**src/rtl/async_fifo_pkg.sv**
```systemverilog
// Shared constants for async_fifo and its read-side stream adapter, plus a pointer-width helper.
package async_fifo_pkg;

    localparam int DEFAULT_BITS      = 32;
    localparam int DEFAULT_SIZE      = 16;
    localparam int DEFAULT_BUF_DEPTH = 3;

    // Bits needed to index n entries; never less than one so 1- and 2-entry cases stay legal.
    function automatic int clog2_min1(input int n);
        int w;
        w = 1;
        while ((1 << w) < n) begin
            w = w + 1;
        end
        return w;
    endfunction

endpackage

```
**src/rtl/fifo_read_stream_buf.sv**
```systemverilog
// Circular BUF_DEPTH x BITS prefetch store; head/tail wrap modulo BUF_DEPTH (any depth >= 2).
module fifo_read_stream_buf
    import async_fifo_pkg::*;
#(
    parameter int BITS      = DEFAULT_BITS,
    parameter int BUF_DEPTH = DEFAULT_BUF_DEPTH
) (
    input  logic                                     clk,
    input  logic                                     rst_n,
    input  logic                                     push,
    input  logic [BITS-1:0]                          push_data,
    input  logic                                     pop,
    output logic [BITS-1:0]                          head_data,
    output logic [clog2_min1(BUF_DEPTH + 1)-1:0]     count
);

    localparam int PTR_W = clog2_min1(BUF_DEPTH);
    localparam int CNT_W = clog2_min1(BUF_DEPTH + 1);

    logic [BITS-1:0]  mem [BUF_DEPTH];
    logic [PTR_W-1:0] head;
    logic [PTR_W-1:0] tail;

    function automatic logic [PTR_W-1:0] next_ptr(input logic [PTR_W-1:0] ptr);
        return (ptr == PTR_W'(BUF_DEPTH - 1)) ? '0 : ptr + PTR_W'(1);
    endfunction

    // Storage is cleared too, so the head word reads as zero straight out of reset.
    always_ff @(posedge clk or negedge rst_n) begin
        if (!rst_n) begin
            head  <= '0;
            tail  <= '0;
            count <= '0;
            for (int i = 0; i < BUF_DEPTH; i++) begin
                mem[i] <= '0;
            end
        end else begin
            if (push) begin
                mem[tail] <= push_data;
                tail      <= next_ptr(tail);
            end
            if (pop) begin
                head <= next_ptr(head);
            end
            case ({push, pop})
                2'b10:   count <= count + CNT_W'(1);
                2'b01:   count <= count - CNT_W'(1);
                default: count <= count;
            endcase
        end
    end

    assign head_data = mem[head];

endmodule

```
**src/rtl/fifo_read_stream.sv**
```systemverilog
// Drains the async_fifo read port into a valid/ready stream; optional counters under FIFO_READ_STREAM_STATS_EN.
module fifo_read_stream
    import async_fifo_pkg::*;
#(
    parameter int BITS      = DEFAULT_BITS,
    parameter int BUF_DEPTH = DEFAULT_BUF_DEPTH
) (
    input  logic            read_clk,
    input  logic            read_rst_n,
    output logic            p_read_en,
    input  logic [BITS-1:0] p_read_data,
    input  logic            p_read_empty,
    output logic            m_valid,
    input  logic            m_ready,
    output logic [BITS-1:0] m_data
`ifdef FIFO_READ_STREAM_STATS_EN
    ,
    output logic [31:0]     stat_beats,
    output logic [31:0]     stat_stalls
`endif
);

    localparam int CNT_W = clog2_min1(BUF_DEPTH + 1);

    logic             run;
    logic             inflight;
    logic [CNT_W-1:0] count;
    logic             pop;

    // Reserve a slot for every outstanding read so the buffer can never overflow; m_ready is not involved.
    assign p_read_en = run && !p_read_empty &&
                       (({1'b0, count} + (CNT_W + 1)'(inflight)) < (CNT_W + 1)'(BUF_DEPTH));

    assign m_valid = (count != '0);
    assign pop     = m_valid && m_ready;

    always_ff @(posedge read_clk or negedge read_rst_n) begin
        if (!read_rst_n) begin
            run      <= 1'b0;
            inflight <= 1'b0;
        end else begin
            run      <= 1'b1;
            inflight <= p_read_en;
        end
    end

    fifo_read_stream_buf #(
        .BITS      (BITS),
        .BUF_DEPTH (BUF_DEPTH)
    ) u_buf (
        .clk       (read_clk),
        .rst_n     (read_rst_n),
        .push      (inflight),
        .push_data (p_read_data),
        .pop       (pop),
        .head_data (m_data),
        .count     (count)
    );

`ifdef FIFO_READ_STREAM_STATS_EN
    always_ff @(posedge read_clk or negedge read_rst_n) begin
        if (!read_rst_n) begin
            stat_beats  <= '0;
            stat_stalls <= '0;
        end else begin
            if (pop) begin
                stat_beats <= stat_beats + 32'd1;
            end
            if (m_valid && !m_ready) begin
                stat_stalls <= stat_stalls + 32'd1;
            end
        end
    end
`endif

`ifndef SYNTHESIS
    a_no_read_when_empty: assert property (@(posedge read_clk) disable iff (!read_rst_n)
        !(p_read_en && p_read_empty));
    a_count_bounded: assert property (@(posedge read_clk) disable iff (!read_rst_n)
        count <= CNT_W'(BUF_DEPTH));
    a_data_held: assert property (@(posedge read_clk) disable iff (!read_rst_n)
        (m_valid && !m_ready) |=> $stable(m_data));
`endif

endmodule

```
**config.mk**
```make
export PLATFORM = asap7
export DESIGN_NAME = fifo_read_stream
export DESIGN_NICKNAME = d
export VERILOG_FILES = /design/src/rtl/async_fifo_pkg.sv /design/src/rtl/fifo_read_stream_buf.sv /design/src/rtl/fifo_read_stream.sv
export SDC_FILE = /design/constraint.sdc
export NUM_CORES = 1
export LEC_CHECK = 0
export BUFFER_PORTS_ARGS = -buffer_cell BUFx2_ASAP7_75t_R
export CORE_ASPECT_RATIO = 0.8
export CORE_MARGIN = 1
export CORE_UTILIZATION = 38
export CORNER = BC
export DETAILED_ROUTE_END_ITERATION = 10
export GPL_ROUTABILITY_DRIVEN = 0
export SYNTH_ARGS = -nofsm -noshare
export SYNTH_HDL_FRONTEND = slang
export SYNTH_HIERARCHICAL = 1
export SYNTH_MINIMUM_KEEP_SIZE = 0
export SYNTH_SLANG_ARGS = --single-unit
```
**constraint.sdc**
```tcl
# times in ps, capacitances in fF
create_clock -name read_clk -period 174 [get_ports read_clk]
set_clock_uncertainty 5 [all_clocks]
set_input_delay 8.7 -clock read_clk [delete_from_list [all_inputs] [get_ports read_clk]]
set_output_delay 8.7 -clock read_clk [all_outputs]
set_load 0.5 [all_outputs]
```
Word level (Yosys, flattened, before mapping)
Index checks and enable logic that the tools add are counted.

cells by class
  $add $sub $neg = 5
  equality and inequality tests = 4
  bitwise gates (word level) = 2
  multiplexer cells = 9
  order comparisons = 4
  reductions and logical operators = 7

operator list
  kind                                                                    number
  96-bit bitwise mux                                                      1
  32-bit two-way mux                                                      3
  32-bit binary-select mux with 2-bit select                              1
  32-bit demux with 2-bit select                                          1
  2-bit by 1-bit adder with 2-bit output (second input constant)          3
  2-bit equality test (second input constant)                             3
  3-bit >= comparator (second input constant)                             2
  2-bit inverter with 3-bit output                                        2
  1-bit logical AND                                                       4
  2-bit two-way mux                                                       2
  2-bit one-hot mux with 2 select lines                                   1
  2-bit nonzero test                                                      2
  2-bit by 1-bit adder with 3-bit output                                  1
  3-bit by 1-bit < comparator with 1-bit output (second input constant)   1
  3-bit by 2-bit < comparator with 1-bit output (second input constant)   1
  2-bit by 1-bit equality test with 1-bit output (second input constant)  1
  2-bit by 1-bit subtractor with 2-bit output (second input constant)     1
  1-bit zero test                                                         1

word-level totals
  output and inout port bits = 34
  logic and storage cells = 39
  register bits = 104
  input port bits = 36

Logic depth before layout (Yosys ltp)
Gate-level depths: netlist (run 1).

  depth in word-level cells = 6
  mapped depth = 7
  mapped depth without buffers = 6

By module
The synthesis (run 1) kept the hierarchy.

modules (own cells, without submodules)
  module                seq. area each (um^2)  cells an instance  times used  area each (um^2)
  fifo_read_stream_buf  38.666                 528                1           76.064
  fifo_read_stream      0.758                  8                  1           1.502

Worst setup path after synthesis (run 1)
Ideal clock, no wire load.

  path kind = register to register
  start point = reg u_buf.count[0]
  end point = reg u_buf.count[0]
  clock period less this slack = 178.7 ps
  setup time = 14.7 ps
  data required time = 154.3 ps
  path buffers = 1
  cell stages (with the launch flop) = 7
  arrival = 159.1 ps
  path slack = -4.7 ps
  path through = DFFASRHQNx1 INVx1 OR2x2 AND2x4 BUFx2 XNOR2x2 XNOR2x2

on the way
  word-level cells in the longest chain between the ends = 4
  elaborated cells on any way between the ends = 8
  those cells by class = add/sub: 2; eq/ne: 2; mux: 1; reduce/logical: 3

ends and longest elaborated chain
  what                                                                                          line                        RTL
  start, declared                                                                               fifo_read_stream_buf.sv:14  output logic [clog2_min1(BUF_DEPTH + 1)-1:0] count
  start signal, assigned                                                                        fifo_read_stream_buf.sv:46  2'b10: count <= count + CNT_W'(1);
  start signal, assigned                                                                        fifo_read_stream_buf.sv:47  2'b01: count <= count - CNT_W'(1);
  start signal, assigned                                                                        fifo_read_stream_buf.sv:48  default: count <= count;
  2-bit nonzero test (*)                                                                        fifo_read_stream.sv:34      assign m_valid = (count != '0);
  via m_valid                                                                                   fifo_read_stream.sv:13      output logic m_valid,
  1-bit logical AND (*)                                                                         fifo_read_stream.sv:35      assign pop = m_valid && m_ready;
  via pop                                                                                       fifo_read_stream.sv:28      logic pop;
  2-bit by 1-bit equality test with 1-bit output / 2-bit equality test (equally long branches)  fifo_read_stream_buf.sv:45  case ({push, pop})
  2-bit one-hot mux with 2 select lines / 2-bit nonzero test (equally long branches)            n/a

Mark *: on every way through the listed nets, which the timed path passes. The rest lies on a longest branch.
A chain may end at the register's enable or synchronous reset.

Worst setup path in the final report (run 1)
  start point = reg u_buf.head[0]
  end point = out m_data[13]

on the way
  word-level cells in the longest chain between the ends = 4

ends and longest elaborated chain
  what                                                    line                        RTL
  start, declared                                         fifo_read_stream_buf.sv:21  logic [PTR_W-1:0] head;
  start signal, assigned                                  fifo_read_stream_buf.sv:43  head <= next_ptr(head);
  2-bit inverter with 3-bit output (not written as such)  fifo_read_stream_buf.sv:53  assign head_data = mem[head];
  32-bit binary-select mux with 2-bit select              fifo_read_stream_buf.sv:53
  32-bit two-way mux (not written as such) (2 in a row)   fifo_read_stream_buf.sv:53
  end, declared                                           fifo_read_stream.sv:15      output logic [BITS-1:0] m_data

Every way passes these cells. The select of a mux whose other input is x is not followed.

==> reports/qor.txt, run 1 <==
outcome - finished, violations left
violated checks - setup timing
DR pass1 iterations - 3
vias in the first global route - 5,852
largest net degree at the start of global routing - 35
Routed wire per std cell - 2.01 um
Max Root-Sink Buffers - 2
ys flop type - DFFASRHQNx1
Antenna diodes - 0
Max-slew headroom - 76.6%
Critical Path Max Stage Delay - 48 ps
max cap viols - 0
Post-Syn Area - 77.6 um^2
Final Cell Area - 102 um^2
warning count from the yosys run - 33
Port Buf Inserts - 69
post-detail-place hpwl - 1140 um
Layout Cells excl Fill - 928
Synth area leaders - DFFASRHQNx1 51%, AO21x2 6.6%, AO21x1 5.8%, OA211x2 4.7%, OA21x2 4.5%
gr ovfl total - 0
clk root buf - BUFx4
global route hottest layer - M2
Antenna Nets Post-Route - 0
row cnt - 47
WP buf/inv - 3
DRC - 0
Power Density - 49,000 mW/mm^2
share of cells above drive strength 1 - 44.5%
Synth area leader - DFFASRHQNx1
Final Setup Violations - 33
placed insts - 788
I/O Pins - 70
fin worst setup slack - -39.7 ps
Routed WL - 1860 um
M2 Track Usage GR - 20.9%
Initial DRC Count - 104
Fillers - 1,069
core area - 202 um^2
worst skew pair latency - 50 ps
Clock transition at path regs - 23 ps
ys async rst share - 100%
worst hold slack - 2.31 ps
flop-to-flop setup slack - 3 ps
CP Max Fanout - 16
GRT Util Overall - 8.63%
CTS tree - built
most common cell in the netlist - DFFASRHQNx1
Avg Inst Size Synth - 0.145 um^2
critical path class - flip-flop to primary output
f_max - 4680 MHz
period utilisation layout - 123%
final total power - 5010 uW
Synth top cells by count - 104 x DFFASRHQNx1, 71 x INVx1, 51 x AO21x1
Worst Setup End Kind - primary output
die area - 266 um^2
Area growth, synth to finish - 31.7%
Least-Margin Pin Slew - 75.0 ps
CP Cell Sequence - BUFx6f > BUFx12f > NAND2x1 > OA211x2 > AO21x1 > BUFx3
Placed Area - 89.1 um^2
Sink Count - 104
minimum clock period - 214 ps
worst endpoint required time - 160 ps
VDD IR-drop max - 0.0132 V
Distinct cells, synth - 27
crit path DAT - 200 ps
worst hold path type - primary input to flip-flop
final net count - 865
unrepaired setup endpoints after global routing - true
Global Route M4 Usage - 2.53%
pre-CTS WS - 5.16 ps
P_leak - 0.0495 uW
Num CTS Buffers - 9
global-route wire length before repair - 2920 um
routed vias/inst - 6.70
sequential area share after synthesis - 50.8%
Via Count - 6,218
Slew Limit Fails - 0
initial core utilization - 38.4%
Synth top area share - 50.8%
Post-Synthesis Cells - 536
die width - 18.0 um
startpoint types - flip-flop
Yosys reg bits - 104
Hold Vio Cnt, Final - 0
CTS HTree Levels - 3
M3 usage - 17.0%
crit path max-delay cell type - DFFASRHQNx1
Crit path max-delay family - buffers and inverters
Die Ht - 14.8 um
==> kinds of logic after synthesis <==
group                  count (synthesis)  share of synthesized area [%]
buffers and inverters                118                           9.59
other                                  2                          0.113
AND/OR/NAND/NOR                      143                           17.3
flip-flops                           104                           50.8
XOR/XNOR                               2                          0.414
AO/OA/AOI/OAI                        167                           21.8
==> final timing paths <==
check                                 from       endpoint  cells past startpoint
setup reg to reg             u_buf/tail[0]  u_buf/mem[34]                      4
setup / recovery             u_buf/head[0]     m_data[13]                      6
hold reg to reg               u_buf/mem[0]   u_buf/mem[0]                      2
min in group asynchronous       read_rst_n  u_buf/mem[61]                      6
hold / removal             p_read_data[30]  u_buf/mem[94]                      5
max in group asynchronous       read_rst_n  u_buf/mem[64]                      6
==> worst min-delay path, cell delays in order <==
cell and delay, ps:
BUFx2 11, BUFx2 12, BUFx2 12, BUFx2 14, AO21x1 15
==> layout by cell type, fill, tap and decap left out, types with 3 or more instances in the layout <==
cell type and count:
BUFx12f 5, INVx1 69, NOR2x1 32, BUFx3 36, OA211x2 31, INVx3 3, TIEHIx1 105, OR3x1 32
BUFx4f 5, AO21x1 51, BUFx4 9, AND3x1 3, AND4x1 33, NAND2x1 32, OA21x2 34, BUFx2 163
DFFASRHQNx1 104, BUFx6f 14, AO21x2 50
==> repair_timing <==
item                       in CTS  in global routing
setup buffers                   7                  1
hold endpoints to repair      127                  6
hold buffers                  106                  6
cloned                          0                  4
pin swaps                       2                  1
setup endpoints to repair      33                 65
resized for setup              28                 26
==> power breakdown <==
part | total [uW] | internal, uW | switching (uW)
logic | 2750 | 1560 | 1190
registers | 1720 | 1490 | 224
clock network | 542 | 221 | 321
total | 5010 | 3270 | 1740
==> registers in the layout, indices dropped and copies added, names as in the netlist <==
register and cells:
u_buf/count 2, run 1, u_buf/tail 2, u_buf/head 2, inflight 1, u_buf/mem 96
==> per-layer routing <==
| layer | wire length, um | vias up |
|---|---|---|
| M7 | 0 | - |
| M4 | 206 | 47 |
| M3 | 879 | 418 |
| M2 | 731 | 3474 |
| M6 | 0 | 0 |
| M5 | 44 | 0 |
| M1 | - | 2279 |
==> per-stage QoR <==
step                setup TNS, ps  utilization (%)
floorplan                       0                -
detailed placement              0             44.1
global route                -1444             50.5
CTS                         -1199             49.7
global placement                0             44.1
finish                      -1186             50.5
==> cell type report <==
| type | instances | area, um^2 | area share [%] |
|---|---|---|---|
| sequential | 104 | 39.4 | 38.6 |
| multi-input combinational | 312 | 30.9 | 30.2 |
| timing repair buffer | 224 | 19.2 | 18.8 |
| tie | 105 | 4.59 | 4.50 |
| inverter | 73 | 3.31 | 3.24 |
| tap | 94 | 2.74 | 2.68 |
| clock buffer | 11 | 1.39 | 1.36 |
| clock inverter | 5 | 0.642 | 0.628 |
Power figures use the tool's default switching activity.
==> run 2: changes to the inputs <==
--- a/config.mk
+++ b/config.mk
@@ -8,12 +8,11 @@
 export BUFFER_PORTS_ARGS = -buffer_cell BUFx2_ASAP7_75t_R
 export CORE_ASPECT_RATIO = 0.8
 export CORE_MARGIN = 1
-export CORE_UTILIZATION = 38
+export CORE_UTILIZATION = 60
 export CORNER = BC
 export DETAILED_ROUTE_END_ITERATION = 10
 export GPL_ROUTABILITY_DRIVEN = 0
+export PLACE_DENSITY = 0.83
 export SYNTH_ARGS = -nofsm -noshare
 export SYNTH_HDL_FRONTEND = slang
-export SYNTH_HIERARCHICAL = 1
-export SYNTH_MINIMUM_KEEP_SIZE = 0
 export SYNTH_SLANG_ARGS = --single-unit
==> constraint.sdc (replaced) <==
# times in ps, capacitances in fF
create_clock -name read_clk -period 272 [get_ports read_clk]
set_clock_uncertainty 5 [all_clocks]
set_input_delay 13.6 -clock read_clk [delete_from_list [all_inputs] [get_ports read_clk]]
set_output_delay 13.6 -clock read_clk [all_outputs]
set_load 0.5 [all_outputs]
==> run 2 against run 1 <==
Effect of this change: the flow now finishes without violations; total power shrank 37%; count of clock-buffer cells in the layout grew 3; synthesized cell count grew 14%; routed wire length grew 1.4%; first-iteration DRC count grew 20%; sequential share of layout area grew 1.7 points; non-clock buffer count shrank 70; highest routed layer is now M6.
==> reports/qor.txt, run 2 <==
outcome - completed
post-detail-place hpwl - 1090 um (-4.3%)
Worst Setup End Kind - primary output
Synth top cells by count - 104 x DFFASRHQNx1, 98 x INVx1, 97 x OA21x2
postcts setup bufs - 0 (-7)
Antenna diodes - 0 (unchanged)
largest net degree at the start of global routing - 71 (+100%)
hold buffers post-CTS - 73 (-31%)
placed insts - 809 (+2.7%)
Final Setup Violations - 0 (-100%)
Post-Synthesis Cells - 610 (+14%)
Synth top area share - 47.5% (-3.3 points)
row cnt - 38 (-19%)
DR pass1 iterations - 4 (+1)
max cap viols - 0 (unchanged)
ys flop type - DFFASRHQNx1
Yosys reg bits - 104 (unchanged)
critical path class - flip-flop to primary output
VDD IR-drop max - 0.00844 V (-36%)
M2 Wirelength - 579 um (-21%)
Slew Limit Fails - 0 (unchanged)
Via Count - 6,644 (+6.9%)
top layer in use - M6
die area - 190 um^2 (-29%)
Die Ht - 12.5 um (-15%)
Power Density - 32,100 mW/mm^2 (-34%)
Layout Cells excl Fill - 898 (-3.2%)
Least-Margin Pin Slew - 130 ps (+54.7 ps)
DRC - 0 (unchanged)
share of cells above drive strength 1 - 36.7% (-7.7 points)
most frequent cells in the layout - 144 x BUFx2, 105 x TIEHIx1, 104 x DFFASRHQNx1
worst skew pair latency - 50 ps (about the same)
GRT Util Overall - 12.4% (+3.8 points)
sequential area share after synthesis - 47.5% (-3.3 points)
Synth area leaders - DFFASRHQNx1 48%, OA21x2 12%, OR4x1 8.0%, INVx1 5.2%, AO21x1 4.3%
Synth area leader - DFFASRHQNx1
I/O Pins - 70 (unchanged)
Post-CTS Resized - 0 (-100%)
largest reg by FF count - u_buf.mem
Fin Setup TNS - 0 ps (+1186 ps)
final net count - 854 (-1.3%)
CTS tree - built
initial core utilization - 61.9% (+23 points)
Routed WL - 1890 um (+1.4%)
Post-Syn Area - 82.9 um^2 (+6.9%)
unrepaired setup endpoints after global routing - false
Avg Inst Size Synth - 0.136 um^2 (-6.1%)
minimum clock period - 250 ps
worst hold slack - 3.47 ps (+1.16 ps)
Sink Count - 104 (unchanged)
Antenna Nets Post-Route - 0 (unchanged)
P_leak - 0.0450 uW (-9.1%)
CTS HTree Levels - 3 (unchanged)
core area - 134 um^2 (-34%)
worst hold path type - primary input to flip-flop
crit path DAT - 231 ps (+32 ps)
ys async rst share - 100% (unchanged)
M3 Wirelength - 943 um (+7.3%)
Port Buf Inserts - 69 (unchanged)
startpoint types - flip-flop
Distinct cells, synth - 23 (-15%)
Num CTS Buffers - 9 (unchanged)
Fillers - 696 (-35%)
commonest non-fill, non-tap cell in the layout - BUFx2
Area growth, synth to finish - 18.1%
Clock transition at path regs - 24 ps (about the same)
clk root buf - BUFx4
die width - 15.1 um (-16%)
warning count from the yosys run - 1 (-97%)
global-route wire length before repair - 3010 um (+2.8%)
Max-slew headroom - 59.5% (-17 points)
f_max - 4000 MHz
period utilisation layout - 91.9%
CP Max Fanout - 49 (+33)
worst endpoint required time - 253 ps (+93 ps)
M4 WL post-DR - 313 um (+52%)
routed vias/inst - 7.40 (+10%)
Initial DRC Count - 125 (+20%)
max FFs per register - 96 (unchanged)
gr ovfl total - 0 (unchanged)
Max Root-Sink Buffers - 2 (unchanged)
Routed wire per std cell - 2.10 um (+4.8%)
vias in the first global route - 6,125 (+4.7%)
most common cell in the netlist - DFFASRHQNx1
Hold Vio Cnt, Final - 0 (unchanged)
[run 2: path summary, 6_finish.rpt]
path / end / depth (start not counted) / slack (ps) / start
min reg2reg: u_buf.mem[37] / 2 / 44 / u_buf.mem[37]
max: m_data[26] / 5 / 22 / u_buf.head[0]
min: u_buf.mem[67] / 5 / 3 / p_read_data[3]
max reg2reg: u_buf.mem[80] / 3 / 53 / inflight
min in group asynchronous: u_buf.mem[1] / 5 / 8 / read_rst_n
max in group asynchronous: u_buf.mem[54] / 5 / 208 / read_rst_n
[run 2: cells by family after synthesis]
logic type | count (synthesis) | share of synthesized area, %
AND/OR/NAND/NOR | 173 | 20.3
XOR/XNOR | 1 | 0.193
other | 1 | 0.0527
AO/OA/AOI/OAI | 168 | 20.0
buffers and inverters | 163 | 11.9
flip-flops | 104 | 47.5
[run 2: layout make-up]
cell class / instances / area (um^2) / area share, %
multi-input combinational: 342 / 33.6 / 34.3
inverter: 102 / 4.53 / 4.63
timing repair buffer: 154 / 11.6 / 11.9
tap: 76 / 2.22 / 2.26
tie: 105 / 4.59 / 4.69
clock inverter: 1 / 0.0729 / 0.0745
sequential: 104 / 39.4 / 40.3
clock buffer: 14 / 1.87 / 1.91
[run 2: routing by layer]
| layer | up-vias | track usage (%) |
|---|---|---|
| M6 | 0 | 0 |
| M5 | 2 | 2.65 |
| M7 | - | 0 |
| M2 | 3484 | 28.5 |
| M3 | 709 | 25.9 |
| M1 | 2382 | - |
| M4 | 67 | 3.86 |
[run 2: worst max-delay path, cell delays in order (launching register included)]
cell and delay, ps:
DFFASRHQNx1 45, BUFx3 38, NAND2x1 27, OA21x2 19, AO21x1 15, BUFx2 13
[run 2: report_power, final]
part | switching, uW | internal (uW) | total [uW]
Sequential | 136 | 988 | 1120
Clock | 186 | 177 | 363
Combinational | 808 | 852 | 1660
Total | 1130 | 2020 | 3150
[run 2: metrics by stage]
stage	setup slack, ps	utilization (%)	cell area, um^2	power, uW
after global routing	17.6	73.0	97.9	3240
after detailed placement	66.5	67.6	90.6	2760
after CTS	31.7	73.0	97.8	3130
after floorplan	124	-	87.5	2480
final	21.9	73.0	97.9	3150
after global placement	69.2	67.6	90.6	2730
